<file path="src/rtl/mb_sequencer_if.sv">
// Math Box sequencer bus: command strobe, microword fields from ROM, and status back to the CPU.
interface mb_sequencer_if;
   logic       begin_cmd;
   logic [7:0] start_addr;
   logic       u_stop;
   logic       u_jump;
   logic       u_cond;
   logic [7:0] u_jaddr;
   logic       alu_flag;
   logic [7:0] pc;
   logic       alu_en;
   logic       busy;
   logic       done;
   logic       timeout;

   modport master (
      output begin_cmd, start_addr, u_stop, u_jump, u_cond, u_jaddr, alu_flag,
      input  pc, alu_en, busy, done, timeout
   );

   modport slave (
      input  begin_cmd, start_addr, u_stop, u_jump, u_cond, u_jaddr, alu_flag,
      output pc, alu_en, busy, done, timeout
   );
endinterface

</file>
<file path="src/rtl/mb_sequencer.sv">
// Math Box microprogram sequencer: walks the microcode ROM from a decoded start address
// until a STOP word executes, with jump handling and a watchdog abort.
module mb_sequencer #(
   parameter int WDOG_MAX = 1023
) (
   input  logic          clk,
   input  logic          reset,
   mb_sequencer_if.slave mb
);

   typedef enum logic {
      ST_IDLE = 1'b0,
      ST_RUN  = 1'b1
   } state_t;

   localparam logic [9:0] WDOG_LIMIT = 10'(WDOG_MAX);

   state_t     r_state;
   state_t     w_state_next;
   logic [7:0] r_pc;
   logic [7:0] w_pc_next;
   logic [9:0] r_wdog;
   logic [9:0] w_wdog_next;
   logic [9:0] w_wdog_inc;
   logic       r_done;
   logic       w_done_next;
   logic       r_timeout;
   logic       w_timeout_next;
   logic       w_jump_taken;

   assign w_wdog_inc   = r_wdog + 10'd1;
   assign w_jump_taken = mb.u_jump && (!mb.u_cond || mb.alu_flag);

   always_ff @(posedge clk or posedge reset) begin
      if (reset) begin
         r_state   <= ST_IDLE;
         r_pc      <= 8'h00;
         r_wdog    <= 10'd0;
         r_done    <= 1'b0;
         r_timeout <= 1'b0;
      end else begin
         r_state   <= w_state_next;
         r_pc      <= w_pc_next;
         r_wdog    <= w_wdog_next;
         r_done    <= w_done_next;
         r_timeout <= w_timeout_next;
      end
   end

   // A new command always wins; STOP outranks the watchdog so a program ending
   // exactly on the limit still completes normally.
   always_comb begin
      w_state_next   = r_state;
      w_pc_next      = r_pc;
      w_wdog_next    = r_wdog;
      w_done_next    = 1'b0;
      w_timeout_next = r_timeout;
      case (r_state)
         ST_IDLE: begin
            if (mb.begin_cmd) begin
               w_pc_next      = mb.start_addr;
               w_wdog_next    = 10'd0;
               w_timeout_next = 1'b0;
               w_state_next   = ST_RUN;
            end
         end
         ST_RUN: begin
            if (mb.begin_cmd) begin
               w_pc_next      = mb.start_addr;
               w_wdog_next    = 10'd0;
               w_timeout_next = 1'b0;
            end else if (mb.u_stop) begin
               w_state_next = ST_IDLE;
               w_done_next  = 1'b1;
            end else if (w_wdog_inc == WDOG_LIMIT) begin
               w_wdog_next    = w_wdog_inc;
               w_timeout_next = 1'b1;
               w_state_next   = ST_IDLE;
            end else begin
               w_wdog_next = w_wdog_inc;
               w_pc_next   = w_jump_taken ? mb.u_jaddr : r_pc + 8'd1;
            end
         end
         default: begin
            w_state_next = ST_IDLE;
         end
      endcase
   end

   assign mb.pc      = r_pc;
   assign mb.busy    = (r_state == ST_RUN);
   assign mb.alu_en  = (r_state == ST_RUN);
   assign mb.done    = r_done;
   assign mb.timeout = r_timeout;

   a_done_timeout_exclusive : assert property (
      @(posedge clk) disable iff (reset) !(r_done && r_timeout)
   );

   a_done_only_when_idle : assert property (
      @(posedge clk) disable iff (reset) r_done |-> (r_state == ST_IDLE)
   );

endmodule

</file>
<file path="src/flat_wrapper.sv">
// flat-port wrapper written by rule: the top's interface ports become plain ports
module mb_sequencer_flat 
#(
   parameter int WDOG_MAX = 1023
)
  (clk, reset, mb_begin_cmd, mb_start_addr, mb_u_stop, mb_u_jump, mb_u_cond, mb_u_jaddr, mb_alu_flag, mb_pc, mb_alu_en, mb_busy, mb_done, mb_timeout);
  mb_sequencer_if mb_i ();
  input  logic clk;
  input  logic reset;
  input wire logic [$bits(mb_i.begin_cmd)-1:0] mb_begin_cmd;
  input wire logic [$bits(mb_i.start_addr)-1:0] mb_start_addr;
  input wire logic [$bits(mb_i.u_stop)-1:0] mb_u_stop;
  input wire logic [$bits(mb_i.u_jump)-1:0] mb_u_jump;
  input wire logic [$bits(mb_i.u_cond)-1:0] mb_u_cond;
  input wire logic [$bits(mb_i.u_jaddr)-1:0] mb_u_jaddr;
  input wire logic [$bits(mb_i.alu_flag)-1:0] mb_alu_flag;
  output wire logic [$bits(mb_i.pc)-1:0] mb_pc;
  output wire logic [$bits(mb_i.alu_en)-1:0] mb_alu_en;
  output wire logic [$bits(mb_i.busy)-1:0] mb_busy;
  output wire logic [$bits(mb_i.done)-1:0] mb_done;
  output wire logic [$bits(mb_i.timeout)-1:0] mb_timeout;
  assign mb_i.begin_cmd = mb_begin_cmd;
  assign mb_i.start_addr = mb_start_addr;
  assign mb_i.u_stop = mb_u_stop;
  assign mb_i.u_jump = mb_u_jump;
  assign mb_i.u_cond = mb_u_cond;
  assign mb_i.u_jaddr = mb_u_jaddr;
  assign mb_i.alu_flag = mb_alu_flag;
  assign mb_pc = mb_i.pc;
  assign mb_alu_en = mb_i.alu_en;
  assign mb_busy = mb_i.busy;
  assign mb_done = mb_i.done;
  assign mb_timeout = mb_i.timeout;
  mb_sequencer #(.WDOG_MAX(WDOG_MAX)) u_core (.clk(clk), .reset(reset), .mb(mb_i));
endmodule
</file>
<file path="config.mk">
export PLATFORM = asap7
export DESIGN_NAME = mb_sequencer_flat
export DESIGN_NICKNAME = d
export VERILOG_FILES = /design/src/rtl/mb_sequencer_if.sv /design/src/rtl/mb_sequencer.sv /design/src/flat_wrapper.sv
export SDC_FILE = /design/constraint.sdc
export NUM_CORES = 1
export LEC_CHECK = 0
export ABC_AREA = 1
export BUFFER_PORTS_ARGS = -buffer_cell BUFx4_ASAP7_75t_R
export CAP_MARGIN = 20
export CORE_AREA = 1 1 8.2 8.4
export CORNER = BC
export CTS_BUF_LIST = BUFx2_ASAP7_75t_R BUFx4_ASAP7_75t_R BUFx8_ASAP7_75t_R
export DETAILED_ROUTE_END_ITERATION = 8
export DIE_AREA = 0 0 9.2 9.4
export PLACE_DENSITY = 0.71
export SYNTH_ARGS = -nofsm -noshare
export SYNTH_HDL_FRONTEND = slang
export SYNTH_SLANG_ARGS = --single-unit
</file>
<file path="constraint.sdc">
# times in ps, capacitances in fF
create_clock -name clk -period 205 [get_ports clk]
set_input_delay 10.25 -clock clk [delete_from_list [all_inputs] [get_ports clk]]
set_output_delay 10.25 -clock clk [all_outputs]
set_load 1 [all_outputs]
</file>
==> metrics.txt, run 1 <==
clock transition at the registers of the reported paths=around 27 ps; post-synthesis simple-gate area fraction=0.283; outcome=finished clean; detailed placement HPWL=around 350 um; diode count=0; relative slew slack=0.592; cts bufs inserted=3; Power Density=around 12000 mW/mm2; largest net degree at the start of global routing=22; Reg2Reg Launch Point=u_core.r_wdog[0]$_DFFE_PP0P_; crit-path cells=NOR2x2, NAND2x2, NOR2x2, XOR2x1, OAI21x1, BUFx3, NAND3x1, OAI21x1; GP Congestion=approximately 0.50; vias in the first global route=between 1500 and 2000; peak supply drop=3330 uV; share of cells above drive strength 1=0.338; maximum root-to-sink buffer count=2; xor and xnor area share after synthesis=0.0214; Port Buffers=34; CP max stage delay=approximately 57 ps; synth unique cells=29; final setup vio count=0; Root Buffer=BUFx2; max-cap violation count=0; Top Ports=35; Worst Reg-to-Reg Cells=8; remaining global-route overflow=0; main combinational cell family by area after synthesis=simple AND/OR/NAND/NOR gates; Inst Count DP=280; final setup skew=roughly 3.0 ps; DR vias=roughly 1700; Worst Path Buf+Inv=1; Starting Density=0.446; full die area=just under 90 um2; Finished Layout Cells=between 200 and 300; # rows=27; CP max-delay cell=DFFASRHQNx1; Crit path max-delay family=simple AND/OR/NAND/NOR gates; final-stage net count=around 260; endpoint class of the critical path=register; register area share after synthesis=0.343; Compound-Gate Fraction of Synth Area=0.250; worst reg2reg endpoint=u_core.mb.pc[4]$_DFFE_PP0P_; Hold Path Class=in -> reg; Tightest Pin Transition=131 ps; final worst slack=approximately 9 ps; LEAKAGE=14.4 nW; Critical path origin=u_core.r_wdog[0]$_DFFE_PP0P_; H-tree depth=1; total wire length=around 430 um; Die W=about 9.2 um; Final Max Slew Viols=0; synth top area cells=DFFASRHQNx1 (34%), OAI21x1 (10%), NAND3x1 (7.6%); RSZ-0062 raised after global routing=false; detailed-route wire length per cell=between 1 and 1.5 um; pre-CTS WS=roughly 12 ps; cell count after synthesis=between 150 and 200; # DRC=0; Worst Path Arrival=~220 ps; CP required=around 230 ps; Crit path depth=8; Setup TNS=0 ps; DRT Pass-1 Iters=2; synth warn=1; Via density=slightly below 6; die height=between 9 and 10 um; all-layer global routing usage=0.0648; Netlist Area Pre-Place=approximately 23 um2; Synth Register Bits=21; Avg Cell Area, Syn=roughly 0.13 um2; Final Hold Viols=0; post-synth top area share=0.343; Tcrit/Tclk final=0.956; CTS tree=built; fmax=5100 MHz; global-route wire length before repair=719 um; crit path launch type=register; synth-to-layout area growth=27.7%; ANT nets after route=0; Setup crit end=u_core.mb.pc[4]$_DFFE_PP0P_; Core Area=just over 50 um2; min cycle time layout=between 150 and 200 ps; crit path max fanout=5; DR iter-0 viols=17; clock sink total=21; Crit Path Category=reg -> reg; reg2reg setup slack=around 9.0 ps; worst-skew pair later-pin latency=around 35 ps; fraction of the mapped netlist area in adder cells=0; cell taking the most area after synthesis=DFFASRHQNx1
==> how the worst min path moves through the flow <==
| stage | from | end | cells past startpoint |
|---|---|---|---|
| floorplan | mb_begin_cmd | u_core.r_wdog[6]$_DFFE_PP0P_ | 1 |
| global placement | mb_begin_cmd | u_core.r_wdog[6]$_DFFE_PP0P_ | 2 |
| detailed placement | mb_begin_cmd | u_core.r_wdog[6]$_DFFE_PP0P_ | 2 |
| CTS | mb_start_addr[7] | u_core.mb.pc[7]$_DFFE_PP0P_ | 4 |
| global route | mb_start_addr[7] | u_core.mb.pc[7]$_DFFE_PP0P_ | 4 |
| finish | mb_start_addr[7] | u_core.mb.pc[7]$_DFFE_PP0P_ | 4 |
==> layout make-up <==
class                   count  area (um2)
clock buffers               3       0.219
clock inverters             1      0.0583
fillers                   308        22.3
inverters                  30        1.33
multi-input cells         112        12.9
flip-flops and latches     21        7.96
well taps                  54        1.57
tie cells                  21       0.919
repair buffers             49        4.69
==> routing by layer <==
metal | share of wire | vias up | wire length [um] | global-route usage
M7 | 0 | - | 0 | 0
M6 | 0 | 0 | 0 | 0
M5 | 0.055 | 0 | 24 | 0.0289
M4 | 0.060 | 32 | 26 | 0.0135
M3 | 0.49 | 89 | 213 | 0.130
M2 | 0.39 | 903 | 169 | 0.143
M1 | - | 667 | - | -
==> Yosys cell counts, drive strengths merged <==
cell and instances:
INV 30, AO22 2, NAND3 11, AO21 6, XNOR2 1, XOR2 2, OR4 1, AOI211 1
AOI22 3, OAI21 20, BUF 8, AO32 3, NOR3 3, NAND2 11, AND2 7, AOI21 6
AND3 4, DFFASRHQN 21, NOR2 20, OR3 1, TIEHI 1, OA21 10
==> through the flow <==
| stage | area, um2 | util | total power, mW | hold WS, ps |
|---|---|---|---|---|
| after floorplan | 24.1 | - | 0.230 | 4.83 |
| after global placement | 28.8 | 0.555 | 0.272 | 24.3 |
| after detailed placement | 28.8 | 0.555 | 0.272 | 24.9 |
| after CTS | 29.5 | 0.568 | 0.344 | 1.46 |
| after global routing | 29.6 | 0.570 | 0.354 | 1.40 |
| final | 29.6 | 0.570 | 0.343 | 1.87 |
==> cells by family after synthesis <==
logic type | after synthesis
simple gates | 58
flops | 21
compound gates | 51
other cells | 1
buf+inv | 38
xor+xnor | 3
==> power breakdown <==
part | switching [mW] | leakage (nW) | internal [mW] | total [mW]
Clock | 0.0488 | 0.163 | 0.0217 | 0.0705
Combinational | 0.0739 | 12.0 | 0.0694 | 0.143
Sequential | 0.0125 | 2.26 | 0.116 | 0.129
==> flip-flops by register name, indices dropped and copies added (netlist names) <==
signal	flops
u_core.mb.timeout	1
u_core.mb.pc	8
u_core.mb.done	1
u_core.mb.alu_en	1
u_core.r_wdog	10
==> worst min-delay path, stage by stage <==
cell     delay, ps
BUFx4           15
AND2x2          13
AOI21x1          6
OAI21x1          6
==> cell usage in the layout (no fill, tap or decap), types with 3 or more instances in the layout <==
cell,instances
BUFx4,34
INVx1,29
DFFASRHQNx1,21
TIEHIx1,21
OAI21x1,20
NOR2x1,15
NAND3x1,11
OA21x2,10
NAND2x1,9
BUFx2,9
BUFx3,9
AO21x1,6
AND2x2,6
AOI21x1,6
NOR2x2,5
AND3x1,4
AOI22x1,3
AO32x1,3
NOR3x1,3
==> what timing repair did <==
action | in CTS | in global routing
endpoints found under the hold margin | 5 | 0
setup endpoints to repair | 0 | 5
gates resized for setup | 0 | 0
setup buffers | 0 | 1
hold buffers | 6 | 0
Power figures use the tool's default switching activity.
==> run 2: changes to the inputs <==
--- a/config.mk
+++ b/config.mk
@@ -14,6 +14,7 @@
 export DETAILED_ROUTE_END_ITERATION = 8
 export DIE_AREA = 0 0 9.2 9.4
 export PLACE_DENSITY = 0.71
+export SETUP_SLACK_MARGIN = 20.0
 export SYNTH_ARGS = -nofsm -noshare
 export SYNTH_HDL_FRONTEND = slang
 export SYNTH_SLANG_ARGS = --single-unit
==> metrics.txt, run 2 (synthesis gave the netlist of run 1 again) <==
outcome=finished clean; commonest cells after routing, fill and taps aside=BUFx4 (34), INVx1 (29), DFFASRHQNx1 (21), TIEHIx1 (21), OAI21x1 (20); CTS tree=built; CP max-delay cell=DFFASRHQNx1; cts bufs inserted=3; Finished Core Util=0.575; Power Density=roughly 12000 mW/mm2; final setup vio count=0; Largest register FFs=10; Die W=9.20 um; vias in the first global route=around 1600; ANT nets after route=0; share of cells above drive strength 1=0.343; Root Buffer=BUFx2; DR iter-0 viols=22; min cycle time layout=about 190 ps; peak supply drop=roughly 2900 uV; CP required=about 230 ps; Crit Path Category=reg -> reg; # rows=27; Worst Path Buf+Inv=1; Crit path max-delay family=flip-flops; Inst Count DP=between 200 and 300; detailed placement HPWL=between 300 and 400 um; largest net degree at the start of global routing=22; GP Congestion=roughly 0.54; commonest non-fill, non-tap cell in the layout=BUFx4; diode count=0; clock transition at the registers of the reported paths=26 ps; relative slew slack=0.586; Design Power=0.345 mW; Port Buffers=34; crit path max fanout=6; DR vias=between 1500 and 2000; fmax=about 5300 MHz; Tightest Pin Transition=between 100 and 150 ps; Final Max Slew Viols=0; detailed-route wire length per cell=1.41 um; LEAKAGE=14.7 nW; Tcrit/Tclk final=0.926; crit-path cells=NOR2x2, NAND2x2, NOR2x2, XOR2x1, OAI21x1, BUFx6f, NAND3x1, OAI21x1; Via density=5.70; H-tree depth=1; DRT Pass-1 Iters=2; crit path launch type=register; Top Ports=35; CP max stage delay=57 ps; die height=9.40 um; Biggest register=u_core.r_wdog; Worst Path Arrival=211 ps; final-stage net count=around 260; worst-skew pair later-pin latency=around 34 ps; clock sink total=21; max-cap violation count=0; Finished Layout Cells=293; global-route wire length before repair=a little over 700 um; full die area=86.5 um2; all-layer global routing usage=0.0619; RSZ-0062 raised after global routing=true; Hold Path Class=in -> reg; final setup skew=around 2.8 ps; remaining global-route overflow=0; endpoint class of the critical path=register; Starting Density=0.446; Setup TNS=0 ps; Final Hold Viols=0; Core Area=around 52 um2; maximum root-to-sink buffer count=2; synth-to-layout area growth=28.8%; total wire length=414 um; hold slack=1.99 ps; # DRC=0
## run 2: cell types whose count changed in the layout (fill, tap and decap cells not counted), sizes merged
cell,before,now
BUF,52,55
INV,31,30
## run 2: power breakdown
part	internal [mW]	switching, mW	total, mW
registers	0.116	0.0124	0.129
clock network	0.0262	0.0466	0.0728
logic	0.0700	0.0732	0.143
## run 2: path summary, 6_finish.rpt
path	startpoint	end	slack, ps	cells past startpoint
setup / recovery	u_core.r_wdog[0]$_DFFE_PP0P_	u_core.mb.pc[3]$_DFFE_PP0P_	15	8
hold / removal	mb_start_addr[6]	u_core.mb.pc[6]$_DFFE_PP0P_	2	4
setup reg to reg	u_core.r_wdog[0]$_DFFE_PP0P_	u_core.mb.pc[3]$_DFFE_PP0P_	15	8
hold reg to reg	u_core.r_wdog[9]$_DFFE_PP0P_	u_core.r_wdog[9]$_DFFE_PP0P_	41	1
max in group asynchronous	reset	u_core.r_wdog[6]$_DFFE_PP0P_	173	2
min in group asynchronous	reset	u_core.r_wdog[3]$_DFFE_PP0P_	10	2
## run 2: worst min-delay path, stage by stage
cell	delay (ps)
BUFx4	15
AND2x2	13
AOI21x1	6
OAI21x1	6
## run 2: layout make-up
cell class	count	area, um2
fillers	289	22.1
repair buffers	51	4.93
well taps	54	1.57
clock buffers	4	0.292
multi-input cells	112	12.9
flip-flops and latches	21	7.96
inverters	30	1.33
tie cells	21	0.919
## run 2: timing repair
item / in CTS / in global routing
pin swaps: 3 / 2
hold buffers: 6 / 0
hold endpoints to repair: 5 / 0
setup endpoints to repair: 8 / 9
setup buffers: 2 / 1
gates resized for setup: 1 / 0
## run 2: layer usage
layer,global-route usage,wire length [um],up-vias,part of all wire
M6,0,0,0,0
M3,0.130,213,79,0.51
M4,0.0135,30,19,0.072
M7,0,0,-,0
M2,0.140,157,901,0.38
M5,0.0159,14,0,0.034
M1,-,-,672,-
## run 2: through the flow
step                area [um2]  setup slack, ps
global placement          28.8             11.1
floorplan                 24.1             8.31
detailed placement        28.8             7.69
finish                    29.9             15.2
CTS                       29.8             14.9
global route              29.9             10.2
